## src/rtl/signed_delta_pkg.sv

```systemverilog
// Shared types and constants for the signed delta decoder.
package signed_delta_pkg;

  // Default reconstructed sample width and dropped-beat counter width.
  localparam int DATA_W_DEF = 4;
  localparam int DROP_W_DEF = 8;

  // Lower clamp bound for a reconstructed sample.
  localparam int CLAMP_MIN = 0;

  // Accumulator seeding state: UNLOCKED until the first sync beat.
  typedef enum logic {
    ST_UNLOCKED = 1'b0,
    ST_LOCKED   = 1'b1
  } state_t;

  // Signed difference width: one bit wider than the sample.
  function automatic int diff_width(input int w);
    return w + 1;
  endfunction

  // Upper clamp bound for a w-bit unsigned sample.
  function automatic int clamp_max(input int w);
    return (1 << w) - 1;
  endfunction

endpackage

```

## src/rtl/signed_delta_clamp.sv

```systemverilog
// Combinational accumulator + signed difference with saturation to the
// unsigned sample range; err flags any clamped result.
module signed_delta_clamp
  import signed_delta_pkg::*;
#(
  parameter int DATA_W = DATA_W_DEF
) (
  input  logic [DATA_W-1:0] acc,
  input  logic [DATA_W:0]   diff,
  output logic [DATA_W-1:0] result,
  output logic              err
);

  localparam logic [DATA_W-1:0] MAX_V = DATA_W'(clamp_max(DATA_W));
  localparam logic [DATA_W-1:0] MIN_V = DATA_W'(CLAMP_MIN);

  // Two guard bits: the top one is the sign, the next one flags overflow.
  logic [DATA_W+1:0] sum;

  // Zero-extended acc plus sign-extended diff, then saturate.
  always_comb begin
    sum    = {2'b00, acc} + {diff[DATA_W], diff};
    result = sum[DATA_W-1:0];
    err    = 1'b0;
    if (sum[DATA_W+1]) begin
      result = MIN_V;
      err    = 1'b1;
    end else if (sum[DATA_W]) begin
      result = MAX_V;
      err    = 1'b1;
    end
  end

endmodule

```

## src/rtl/signed_delta_decoder.sv

```systemverilog
// Rebuilds absolute unsigned samples from a stream of signed differences.
// Sync beats (re)seed the accumulator; diff beats before the first sync are
// discarded and counted.
//
// Handshake: a beat moves on a rising edge when valid and ready are both high.
// Both pipeline stages advance together when adv = !outVld | outRdy, and
// inRdy = adv while out of reset. Once outVld is high, sampleOut and errOut
// hold until outRdy.
module signed_delta_decoder
  import signed_delta_pkg::*;
#(
  parameter int DATA_W = DATA_W_DEF,
  parameter int DROP_W = DROP_W_DEF
) (
  input  logic              clk,
  input  logic              rst_n,
  input  logic              inVld,
  output logic              inRdy,
  input  logic              syncIn,
  input  logic [DATA_W-1:0] sampleIn,
  input  logic [DATA_W:0]   diffIn,
  output logic              outVld,
  input  logic              outRdy,
  output logic [DATA_W-1:0] sampleOut,
  output logic              errOut,
  output logic              lockedOut,
  output logic [DROP_W-1:0] dropCntOut
);

  localparam int DIFF_W = diff_width(DATA_W);

  logic              adv;
  logic              s1_vld;
  logic              s1_sync;
  logic [DATA_W-1:0] s1_sample;
  logic [DIFF_W-1:0] s1_diff;
  logic [DATA_W-1:0] acc;
  state_t            state;
  logic [DATA_W-1:0] sum_clamped;
  logic              sum_err;

  assign adv       = !outVld || outRdy;
  assign inRdy     = adv && rst_n;
  assign lockedOut = (state == ST_LOCKED);

  signed_delta_clamp #(.DATA_W(DATA_W)) u_clamp (
    .acc    (acc),
    .diff   (s1_diff),
    .result (sum_clamped),
    .err    (sum_err)
  );

  // Stage 1: capture the accepted beat; hold it while the output is stalled.
  always_ff @(posedge clk or negedge rst_n) begin
    if (!rst_n) begin
      s1_vld    <= 1'b0;
      s1_sync   <= 1'b0;
      s1_sample <= '0;
      s1_diff   <= '0;
    end else if (adv) begin
      s1_vld <= inVld;
      if (inVld) begin
        s1_sync   <= syncIn;
        s1_sample <= sampleIn;
        s1_diff   <= diffIn;
      end
    end
  end

  // Stage 2: FSM, accumulator update, registered output and drop counter.
  always_ff @(posedge clk or negedge rst_n) begin
    if (!rst_n) begin
      state      <= ST_UNLOCKED;
      acc        <= '0;
      outVld     <= 1'b0;
      sampleOut  <= '0;
      errOut     <= 1'b0;
      dropCntOut <= '0;
    end else if (adv) begin
      outVld <= 1'b0;
      if (s1_vld) begin
        if (s1_sync) begin
          state     <= ST_LOCKED;
          acc       <= s1_sample;
          sampleOut <= s1_sample;
          errOut    <= 1'b0;
          outVld    <= 1'b1;
        end else if (state == ST_LOCKED) begin
          acc       <= sum_clamped;
          sampleOut <= sum_clamped;
          errOut    <= sum_err;
          outVld    <= 1'b1;
        end else if (dropCntOut != {DROP_W{1'b1}}) begin
          // Unseeded diff: swallowed, only counted (saturating).
          dropCntOut <= dropCntOut + DROP_W'(1);
        end
      end
    end
  end

endmodule

```

## config.mk

```make
export PLATFORM = asap7
export DESIGN_NAME = signed_delta_decoder
export DESIGN_NICKNAME = d
export VERILOG_FILES = /design/src/rtl/signed_delta_pkg.sv /design/src/rtl/signed_delta_clamp.sv /design/src/rtl/signed_delta_decoder.sv
export SDC_FILE = /design/constraint.sdc
export NUM_CORES = 1
export LEC_CHECK = 0
export BUFFER_PORTS_ARGS = -buffer_cell BUFx4_ASAP7_75t_R
export CORE_UTILIZATION = 55
export CORNER = WC
export DETAILED_ROUTE_END_ITERATION = 8
export HOLD_SLACK_MARGIN = 10.0
export PLACE_DENSITY = 0.79
export SYNTH_ARGS = -nofsm -noshare
export SYNTH_HDL_FRONTEND = slang
export SYNTH_HIERARCHICAL = 1
export SYNTH_MINIMUM_KEEP_SIZE = 0
export SYNTH_SLANG_ARGS = --single-unit
export TNS_END_PERCENT = 50
```

## constraint.sdc

```tcl
# times in ps, capacitances in fF
create_clock -name clk -period 900 [get_ports clk]
set_input_delay 45 -clock clk [delete_from_list [all_inputs] [get_ports clk]]
set_output_delay 45 -clock clk [all_outputs]
set_load 1 [all_outputs]
```

==> results summary, run 1 <==
The overall die area came out at 64.51 sq um. The final number of max-transition violations is 0. The post-route DRC violation count came out at 0. Post-CTS repair changed the size of 0 cells. The number of cells on the worst reg-to-reg path came out at 9. Setup repair after global routing left no endpoint under its margin. The arrival time of data at the critical path endpoint came out at 551 ps. The total M4 wirelength after detailed routing is 24 um.

The TritonCTS clock tree is done. The number of diodes is 0. The count of cells in the finished layout, fillers not included, comes to 248. The final net count came out at 221. The total length of routed M3 wires came out at 160 um. The routed length per instance came out at 1.331 um. For this configuration, the core starts out at a cell density of 0.5622.

The first detailed-routing pass took 2 iterations. The number of setup violations in the final report came out at 0. The synthesized netlist cell count came out at 138.

The placer congestion estimate is 0.4930. The final-report hold violation count came out at 0. After synthesis, the netlist uses 24 different library cells.

The tree built by TritonCTS fans out to 26 sinks. The total overflow reported by the global router came out at 0. Counting flops and latches in the post-synthesis netlist gives 26. Among all flip-flop cells after synthesis, the most frequent one is DFFASRHQNx1_ASAP7_75t_R. Traced cell by cell, the critical path runs through INVx1 -> NAND2x1 -> FAx1 -> MAJx2 -> MAJx2 -> MAJx2 -> NAND2x1 -> OA211x2 -> AOI21x1. Following the worst setup path forward leads to its endpoint at acc[0]. Setup total negative slack on the finished layout was measured at 0 ps. The count of vias placed by the detailed router came out at 1342.

The overall routing resource usage came out at 0.06904. The CTS root buffer is BUFx2_ASAP7_75t_R. The standard-cell row count came out at 22. The worst path setup slack after routing is 402.1 ps. The first global-routing pass estimated 572 um of wire. The standard cell core area came out at 35.60 sq um. The estimated wirelength of the detail-placed design came out at 249.4 um. The area share of the largest cell type after synthesis came out at 0.4924.

The critical path starts at acc[0]. The number of port buffers is 29. The number of violations reported at the end of detailed-routing iteration 0 is 17. For this run, the number of Yosys warnings is 33. The wire length after detailed routing came out at 330 um. The number of global-route vias before repair is 1322. The boundary pin count is 30.

The post-detailed-route count of antenna-violating nets came out at 0. For this block, wires on M2 add up to 131 um. In this run the power density over the cells is 3363 nW/um^2. The post-synthesis async set-or-reset flop share is 1.000. Leaving out fill and tap cells, the most frequent cell in the layout is BUFx4_ASAP7_75t_R. The reg2reg setup slack came out at 402 ps. The highest clock rate is 2008 MHz. DFFASRHQNx1_ASAP7_75t_R takes more of the synthesized area than any other cell. The worst setup path is launched from a register. By instance count, the cell type seen most on the critical path is MAJx2_ASAP7_75t_R. The post-placement cell count is 232.

The run finished with clean final reports. The depth of the critical timing path with buffers and inverters included came out at 9. The cell area that synthesis handed to floorplanning was 20.02 sq um. The largest fanout on the critical path came out at 5. The worst setup path is of the register to register kind.

The number of vias per cell is 5.411. Leaving out fill and tap cells, the most frequent cells in the layout are BUFx4_ASAP7_75t_R (29), INVx1_ASAP7_75t_R (26), DFFASRHQNx1_ASAP7_75t_R (26), TIEHIx1_ASAP7_75t_R (26), BUFx2_ASAP7_75t_R (15). The worst-case setup slack after placement came out at 405.4 ps.

The worst register-to-register path ends at acc[0]. The count of fill cells added during filler insertion is 184. The count of buffering cells on the critical path with inverters included came out at 1. The worst setup path is captured at a register. The reg-to-reg critical path startpoint is acc[0].

The maximum buffer depth of the clock tree came out at 2. The cell family contributing the most delay on the critical path is adder cells. The synthesized area divided by synthesized cell count came out at 0.1451 sq um. The static power due to leakage came out at 0.2347 uW.

In the post-synthesis netlist, the biggest area contributors are DFFASRHQNx1_ASAP7_75t_R (49%), NOR2x1_ASAP7_75t_R (6.1%), AO21x1_ASAP7_75t_R (5.7%). The post-route clock period utilization is 0.5532. The largest individual stage delay along the critical path comes from the cell DFFASRHQNx1_ASAP7_75t_R. The layout overhead on the synthesized area came out at 31.54%. For the worst-skew pair, the clock arrives at the later sink with an insertion delay of 75 ps. The sequential-to-total area share from yosys stat came out at 0.4924. The worst IR drop on VDD came out at 0.9437 mV. CTS built an H-tree with a depth of 1. The largest net degree at the start of global routing came out at 27.

The clock period minus worst slack is 497.9 ps. The floorplan step set the die height to 8.032 um. The headroom to the max-slew limit is 0.4660. The slew at the pin with the worst max-slew slack came out at 170.9 ps. The total of max-cap violations came out at 0. The data required time at the worst endpoint came out at 953 ps. The post-route clock skew is 7.011 ps. The width of the die is 8.032 um. Once layout is complete, the utilization of the core stands at 0.7396.

The total clock buffers created by CTS is 3. After clock tree synthesis, the clock-pin slew on the worst setup and hold paths is 67 ps. The path class of the tightest hold or removal check is primary input to register. The critical path's largest stage delay is 113 ps. The fraction of layout instances using a drive strength above 1 came out at 0.3382. The total power draw is 88.55 uW.
layout make-up:
class / instances / area (sq um) / area share
multi-input combinational: 81 / 8.690 / 0.3300
tie: 26 / 1.137 / 0.04319
inverter: 26 / 1.137 / 0.04319
sequential: 26 / 9.856 / 0.3743
clock buffer: 4 / 0.3937 / 0.01495
tap: 44 / 1.283 / 0.04873
timing repair buffer: 41 / 3.835 / 0.1456
worst min-delay path, cell delays in order:
cell,delay [ps]
BUFx4_ASAP7_75t_R,30
NOR2x1_ASAP7_75t_R,22
AO21x1_ASAP7_75t_R,31
flip-flops by register name, summed over array words and instances (netlist names):
register,count
dropCntOut,8
s1_diff,5
acc,4
s1_sample,4
errOut,1
lockedOut,1
outVld,1
s1_sync,1
s1_vld,1
cell families after synthesis:
family                   count (synthesis)  synth area share
adder cells (fa/ha/maj)                  8           0.05972
buffers and inverters                   30           0.07138
AND/OR/NAND/NOR                         37            0.1682
XOR/XNOR                                 7           0.05754
other                                    1          0.002185
AO/OA/AOI/OAI                           29            0.1486
flip-flops                              26            0.4924
cells in the mapped netlist (all sizes together) (3+ instances only):
library cell / number
AOI21: 4
XNOR2: 5
MAJ: 6
OA21: 4
BUF: 4
NOR2: 14
OR3: 7
INV: 26
DFFASRHQN: 26
OA211: 5
AO21: 13
OR4: 3
NAND2: 8
worst min-delay path by stage:
stage | startpoint | to | slack (ps) | cells after the start
4_1_cts | outRdy | outVld | 17 | 3
6_report | outRdy | outVld | 20 | 3
2_1_floorplan | rst_n | acc[0] | 17 | 0
3_5_place_dp | rst_n | acc[3] | 71 | 1
5_1_grt | outRdy | outVld | 18 | 3
3_3_place_gp | rst_n | acc[3] | 70 | 1
routing by layer:
| metal | share of wire | vias up | track usage |
|---|---|---|---|
| M7 | 0 | - | 0 |
| M6 | 0 | 0 | 0 |
| M5 | 0.039 | 0 | 0.02974 |
| M4 | 0.073 | 17 | 0.02391 |
| M3 | 0.48 | 56 | 0.1310 |
| M2 | 0.40 | 732 | 0.1567 |
| M1 | - | 537 | - |
power breakdown:
| group | internal, uW | switching, uW |
|---|---|---|
| Combinational | 23.2 | 17.8 |
| Sequential | 29.5 | 4.37 |
| Clock | 5.63 | 7.87 |
timing repair:
| action | 4_1_cts | 5_1_grt |
|---|---|---|
| setup buffers | 0 | 0 |
| hold buffers | 12 | 0 |
| endpoints found under the hold margin | 36 | 0 |
stage by stage:
stage | hold slack (ps) | cell area [sq um]
3_3_place_gp | 70.30 | 25.06
3_5_place_dp | 70.57 | 25.06
4_1_cts | 16.85 | 26.33
5_1_grt | 17.61 | 26.33
6_report | 19.76 | 26.33
2_1_floorplan | 16.75 | 21.11
(Power assumes the default switching activity.)
==> run 2, diff against run 1 <==
==> constraint.sdc (replaced) <==
# times in ps, capacitances in fF
create_clock -name clk -period 484 [get_ports clk]
set_input_delay 24.2 -clock clk [delete_from_list [all_inputs] [get_ports clk]]
set_output_delay 24.2 -clock clk [all_outputs]
set_load 1 [all_outputs]
==> results summary, run 2 (synthesized netlist as in run 1, its figures left out) <==
The worst-case setup slack after placement came out at 3.776 ps (-401.6 ps). The first-pass GRT wire length came out at 609 um (+6.5%). The clock share of power came out at 0.116 (-0.036). The vertical extent of the die is 8.032 um (unchanged).

The total clock buffers created by CTS is 3 (unchanged). The TritonCTS clock tree is done. The largest net degree at the start of global routing is 27 (unchanged). The data required time at the worst endpoint came out at 535 ps (-419 ps). The routed length per instance came out at 1.380 um (+3.7%). The static power due to leakage came to 0.2470 uW (+5.3%).

The clock edge transition at the registers on the reported setup and hold paths came to 64 ps (-3 ps). The count of fill cells added during filler insertion came out at 168 (-8.7%). The total M4 wirelength after detailed routing is 32 um (+33%). The worst setup path is launched from a register. The worst IR drop on VDD is 2.130 mV (+130%). The count of vias placed by the detailed router came out at 1446 (+7.7%). In this run the clock root is driven by a BUFx2_ASAP7_75t_R.

The highest metal layer carrying signal wires in the routed design is M5. The overall routing resource usage came out at 0.07319 (+0.004151). The first-pass iteration count of the detailed router is 2 (unchanged). In the final layout, the registers with the most flip-flops are dropCntOut: 8 flops, s1_diff: 5 flops.

The sequential share of power came out at 0.376 (-0.007). The number of violations reported at the end of detailed-routing iteration 0 was 19 (+2). The worst path setup slack after routing came to 7.374 ps (-394.7 ps). The power dissipated by switching net loads came out at 57.02 uW (+90%).

The largest fanout on the critical path is 5 (unchanged). In the layout the commonest cells are BUFx2_ASAP7_75t_R (31), BUFx4_ASAP7_75t_R (29), DFFASRHQNx1_ASAP7_75t_R (26), TIEHIx1_ASAP7_75t_R (26), INVx1_ASAP7_75t_R (25). STA classifies the critical path endpoint as a register. The post-route DRC violation count is 0 (unchanged). The number of global-route vias before repair came out at 1339 (+1.3%).

The total power per unit cell area is 5998 nW/um^2 (+78%). The slew at the pin with the worst max-slew slack came out at 170.0 ps (-0.9408 ps). The overall die area is 64.51 sq um (unchanged). The critical path in this run is classified as register to register. Setup repair after global routing could not meet its margin everywhere. The clock period minus worst slack came out at 476.6 ps (-21.27 ps).

The register with the most flip-flops in the final layout is dropCntOut. The total overflow reported by the global router came out at 0 (unchanged). The boundary pin count came out at 30 (unchanged). The number of setup violations in the final report is 0 (unchanged).

The routed length on M2 is 137 um (+4.6%). The final-report hold violation count is 0 (unchanged). The fraction of layout instances using a drive strength above 1 is 0.3881 (+0.04989). The area used by multi-input combinational logic is 8.690 sq um (unchanged). The flip-flop count of the largest register, all copies and words added is 8 (unchanged). The headroom to the max-slew limit is 0.4689 (+0.002940). The total length of routed M3 wires was 183 um (+14%). The number of cells on the worst reg-to-reg path came out at 9 (unchanged). The TritonCTS sink count came out at 26 (unchanged). Compared with the post-synthesis result, the final layout area differs by 36.56%. The area of all sequential standard cells came out at 9.856 sq um (unchanged). The final net count came out at 237 (+7.2%). The total of max-cap violations came out at 0 (unchanged). The path class of the tightest hold or removal check is primary input to asynchronous set/reset pin. The post-route clock skew came to 6.960 ps (-0.05066 ps). The total internal power is 106.7 uW (+83%). The estimated wirelength of the detail-placed design was 272.1 um (+9.1%). The switching part of the total is 0.3478 (+0.008800). The worst hold slack after final layout is 23.89 ps (+4.131 ps). The H-tree depth is 1 (unchanged). The final number of max-transition violations is 0 (unchanged).

The post-detailed-route count of antenna-violating nets came out at 0 (unchanged). The standard cell core area came out at 35.60 sq um (unchanged). The flow ran to the end, and the final reports show no timing, DRC or antenna violations. The number of vias per cell is 5.498 (+1.6%). The number of diodes came out at 0 (unchanged). The wire length after detailed routing is 363 um (+10%). The arrival time of data at the critical path endpoint came out at 527 ps (-24 ps).

The placer congestion estimate is 0.4971 (+0.83%). The buffer count from post-CTS setup fixing is 0 (unchanged). The library cell used most frequently in the layout, excluding fill and tap cells, is BUFx2_ASAP7_75t_R. The number of port buffers came out at 29 (unchanged). The width of the die came out at 8.032 um (unchanged). The highest clock rate came out at 2098 MHz (+4.5%). The maximum buffer depth of the clock tree came to 2 (unchanged). The combinational share of power is 0.508 (+0.044). The latest clock arrival within the worst-skew pair is 74 ps (about the same).

The post-route clock period utilization is 0.9848 (+0.4315). The initial core utilization is 0.5622 (unchanged). The standard-cell row count came to 22 (unchanged).
## run 2: cell types whose count changed in the layout (fill, tap and decap cells not counted)
cell	previous run	this run
INVx1_ASAP7_75t_R	26	25
BUFx8_ASAP7_75t_R	1	0
INVx2_ASAP7_75t_R	0	1
BUFx2_ASAP7_75t_R	15	31
## run 2: final cells by class
class / instances / area share
Sequential cell: 26 / 0.3605
Clock buffer: 3 / 0.008000
Tap cell: 44 / 0.04693
Timing Repair Buffer: 57 / 0.1829
Inverter: 26 / 0.04213
Multi-Input combinational cell: 81 / 0.3179
Tie cell: 26 / 0.04160
## run 2: metrics by stage
| step | std cells | util | setup TNS, ps | power, uW | area [sq um] |
|---|---|---|---|---|---|
| floorplan | 163 | - | 0 | 121.9 | 21.11 |
| global placement | 237 | 0.7142 | 0 | 142.2 | 25.43 |
| detailed placement | 237 | 0.7142 | 0 | 143.6 | 25.43 |
| CTS | 263 | 0.7678 | 0 | 164.2 | 27.34 |
| global route | 263 | 0.7678 | -7.580 | 169.7 | 27.34 |
| finish | 263 | 0.7678 | 0 | 164.0 | 27.34 |
## run 2: path summary, 6_finish.rpt
| check | startpoint | endpoint | slack, ps |
|---|---|---|---|
| max | s1_diff[1] | acc[1] | 7 |
| min | rst_n | acc[3] | 24 |
| max reg2reg | s1_diff[1] | acc[1] | 7 |
| min reg2reg | acc[2] | acc[2] | 84 |
| max in group asynchronous | rst_n | dropCntOut[7] | 414 |
| min in group clk | outRdy | outVld | 26 |
## run 2: what timing repair did
action,in CTS,in global routing
endpoints found under the setup margin,1,4
resized for setup,1,0
pin swaps,1,5
hold buffers,23,0
hold endpoints to repair,38,0
## run 2: worst max-delay path, stage by stage (launching register included)
cell,delay (ps)
DFFASRHQNx1_ASAP7_75t_R,113
INVx1_ASAP7_75t_R,22
INVx1_ASAP7_75t_R,21
FAx1_ASAP7_75t_R,58
MAJx2_ASAP7_75t_R,52
MAJx2_ASAP7_75t_R,51
MAJx2_ASAP7_75t_R,43
NAND2x1_ASAP7_75t_R,12
OA211x2_ASAP7_75t_R,58
AOI21x1_ASAP7_75t_R,22
## run 2: power groups by stage
stage	logic, uW	registers [uW]	clock network, uW
5_1_grt	87.2	62.3	20.2
3_5_place_dp	80.8	62.8	0
3_3_place_gp	79.6	62.6	0
2_1_floorplan	59.7	62.2	0
4_1_cts	83.4	61.6	19.2
6_report	83.3	61.6	19.1
## run 2: layer usage
layer  up-vias  track usage
M4          17      0.02769
M3          82       0.1457
M2         779       0.1646
M5           0      0.02181
M7           -            0
M1         568            -
M6           0            0
==> run 3, diff against run 2 <==
--- a/config.mk
+++ b/config.mk
@@ -6,11 +6,11 @@
 export NUM_CORES = 1
 export LEC_CHECK = 0
 export BUFFER_PORTS_ARGS = -buffer_cell BUFx4_ASAP7_75t_R
-export CORE_UTILIZATION = 55
+export CORE_UTILIZATION = 50
 export CORNER = WC
 export DETAILED_ROUTE_END_ITERATION = 8
 export HOLD_SLACK_MARGIN = 10.0
-export PLACE_DENSITY = 0.79
+export PLACE_DENSITY = 0.76
 export SYNTH_ARGS = -nofsm -noshare
 export SYNTH_HDL_FRONTEND = slang
 export SYNTH_HIERARCHICAL = 1
==> constraint.sdc (replaced) <==
# times in ps, capacitances in fF
create_clock -name clk -period 380 [get_ports clk]
set_input_delay 19 -clock clk [delete_from_list [all_inputs] [get_ports clk]]
set_output_delay 19 -clock clk [all_outputs]
set_load 1 [all_outputs]
==> results summary, run 3 (synthesized netlist as in run 1, its figures left out) <==
The flip-flop count of the largest register, all copies and words added came to 8 (unchanged). The count of fill cells added during filler insertion is 209 (+24%). The switching part of the total was 0.3448 (-0.003002). The H-tree depth is 1 (unchanged). The count of vias placed by the detailed router is 1533 (+6.0%). The standard-cell row count is 23 (+4.5%).

The number of diodes is 0 (unchanged). The post-cts resize count came to 0 (-1). STA classifies the critical path endpoint as a register. The routed length per instance is 1.331 um (-3.6%). The width of the die is 8.327 um (+3.7%). The headroom to the max-slew limit came to 0.4496 (-0.01932).

Leaving out fill and tap cells, the most frequent cells in the layout are BUFx2_ASAP7_75t_R (47), BUFx4_ASAP7_75t_R (29), DFFASRHQNx1_ASAP7_75t_R (26), TIEHIx1_ASAP7_75t_R (26), INVx1_ASAP7_75t_R (25). The post-route clock period utilization is 1.267 (+0.2825). The power dissipated by switching net loads came out at 75.00 uW (+32%). The number of port buffers was 29 (unchanged).

The total clock buffers created by CTS is 3 (unchanged). Setup repair after global routing could not meet its margin everywhere. The post-detailed-route count of antenna-violating nets is 0 (unchanged). The largest fanout on the critical path came out at 5 (unchanged). The boundary pin count came to 30 (unchanged). The number of setup violations in the final report came out at 5 (+5). The final-report hold violation count came out at 0 (unchanged). The clock share of power came out at 0.114 (-0.002). dropCntOut holds more flip-flops than any other register. The post-route cell area came out at 28.56 sq um (+4.5%). The number of violations reported at the end of detailed-routing iteration 0 came out at 22 (+3). The total power per unit cell area came out at 7616 nW/um^2 (+27%). The total of max-cap violations came out at 0 (unchanged). The total placed instance area is 26.59 sq um (+4.6%). The vertical extent of the die came to 8.327 um (+3.7%). The flow ran to the end, but the final reports show violations. The critical path's largest stage delay was 106 ps (-7 ps). The combinational share of power came out at 0.531 (+0.023). The worst path setup slack after routing came to -101.6 ps (-108.9 ps). The CTS root buffer is BUFx2_ASAP7_75t_R. The placer congestion estimate is 0.4714 (-5.2%). The worst-case setup slack after placement is -92.07 ps (-95.85 ps). The initial core utilization was 0.5146 (-0.04763).

The clock period minus worst slack is 481.6 ps (+4.929 ps). The estimated wirelength of the detail-placed design came to 277 um (+1.8%). The sequential share of power came out at 0.355 (-0.021). The fraction of layout instances using a drive strength above 1 was 0.4298 (+0.04166). TritonCTS built the clock tree. The first-pass iteration count of the detailed router was 2 (unchanged). The first-pass GRT wire length came out at 617 um (+1.3%). The count of buffering cells on the critical path with inverters included was 1 (-1). The layout overhead on the synthesized area is 42.68%. The TritonCTS sink count was 26 (unchanged). The category of the worst setup path launch point is a register. The highest clock rate came out at 2077 MHz (-1.0%). The largest individual stage delay along the critical path comes from the cell DFFASRHQNx1_ASAP7_75t_R.

The final core utilization came to 0.7343 (-0.03356). The maximum buffer depth of the clock tree is 2 (unchanged). The latest clock arrival within the worst-skew pair is 75 ps (about the same). The data required time at the worst endpoint came to 428 ps (-107 ps). The number of vias per cell is 5.456 (-0.77%). The largest registers in the layout are dropCntOut: 8 flops, s1_diff: 5 flops. The final number of max-transition violations came to 0 (unchanged). The worst hold path belongs to the class primary input to asynchronous set/reset pin.

The standard cell core area is 38.90 sq um (+9.3%). The final net count came out at 253 (+6.8%). The post-route DRC violation count is 0 (unchanged). The largest net degree at the start of global routing is 27 (unchanged). The final reports fail on negative setup slack.

The overall routing resource usage is 0.07101 (-0.002184). The post-route clock skew came out at 7.512 ps (+0.5522 ps). Among the stages of the critical path, the cell type that occurs most often is MAJx2_ASAP7_75t_R.

The number of global-route vias before repair is 1469 (+9.7%). The most frequent standard cell in the layout excluding fill and tap cells is BUFx2_ASAP7_75t_R. The wire length after detailed routing was 374 um (+3.0%).

The total overflow reported by the global router is 0 (unchanged). The slew at the pin with the worst max-slew slack came to 176.1 ps (+6.183 ps). The dominant delay contributor by cell family on the critical path is adder cells. The static power due to leakage is 0.2642 uW (+6.9%).

The total internal power came out at 142.3 uW (+33%). The overall die area came out at 69.34 sq um (+7.5%). The arrival time of data at the critical path endpoint was 529 ps (+2 ps). Traced cell by cell, the critical path runs through INVx1 -> NAND2x1 -> FAx1 -> MAJx2 -> MAJx2 -> MAJx2 -> NAND2x1 -> OA211x2 -> AOI21x1. The worst setup path is of the register to register kind.

The worst IR drop on VDD came to 2.293 mV (+7.6%). The clock edge transition at the registers on the reported setup and hold paths is 66 ps (+2 ps).
==> run 3: layer usage <==
| metal | wire length (um) | track usage |
|---|---|---|
| M2 | 137 | 0.1426 |
| M5 | 15 | 0.02819 |
| M6 | 0 | 0 |
| M7 | 0 | 0 |
| M4 | 25 | 0.02134 |
| M3 | 195 | 0.1538 |
==> run 3: area by class of cell <==
cell class / instances / area, sq um / area share
tie: 26 / 1.137 / 0.03982
tap: 46 / 1.341 / 0.04696
timing repair buffer: 73 / 6.167 / 0.2159
sequential: 26 / 9.856 / 0.3451
multi-input combinational: 81 / 8.690 / 0.3042
clock buffer: 3 / 0.2187 / 0.007657
inverter: 26 / 1.152 / 0.04033
==> run 3: worst paths after layout <==
check,from,slack [ps],cells after the start,to
min in group clk,outRdy,18,4,outVld
max in group asynchronous,rst_n,312,3,dropCntOut[4]
min,rst_n,18,3,acc[3]
max,s1_diff[0],-102,9,acc[0]
min reg2reg,acc[2],82,1,acc[2]
max reg2reg,s1_diff[0],-102,9,acc[0]
==> run 3: what timing repair did <==
| action | 4_1_cts | 5_1_grt |
|---|---|---|
| gates cloned | 0 | 0 |
| endpoints found under the setup margin | 5 | 6 |
| setup buffers | 0 | 1 |
| hold endpoints to repair | 38 | 0 |
| hold buffers | 23 | 0 |
| pin swaps | 3 | 2 |
==> run 3: power by group through the flow <==
stage / registers (uW) / logic (uW) / clock network (uW)
4_1_cts: 77.2 / 116 / 25.1
5_1_grt: 77.9 / 121 / 27.0
3_3_place_gp: 78.6 / 110 / 0
6_report: 77.2 / 116 / 24.8
2_1_floorplan: 79.4 / 76.0 / 0
3_5_place_dp: 78.9 / 112 / 0
==> run 3: worst reg2reg max path: stages, from the launching register on <==
cell and delay, ps:
DFFASRHQNx1_ASAP7_75t_R 106, INVx1_ASAP7_75t_R 29, NAND2x1_ASAP7_75t_R 23, FAx1_ASAP7_75t_R 59, MAJx2_ASAP7_75t_R 53, MAJx2_ASAP7_75t_R 48
MAJx2_ASAP7_75t_R 46, NAND2x1_ASAP7_75t_R 13, OA211x2_ASAP7_75t_R 58, AOI21x1_ASAP7_75t_R 19
==> run 3: per-stage QoR <==
step / hold WS, ps / total power, uW / instances / setup TNS (ps)
finish: 17.53 / 217.5 / 281 / -484.7
global route: 12.86 / 225.7 / 281 / -541.8
CTS: 15.61 / 217.9 / 280 / -461.8
detailed placement: 44.77 / 190.6 / 254 / -440.2
global placement: 44.48 / 188.7 / 254 / -409.2
floorplan: -9.248 / 155.5 / 163 / -421.2
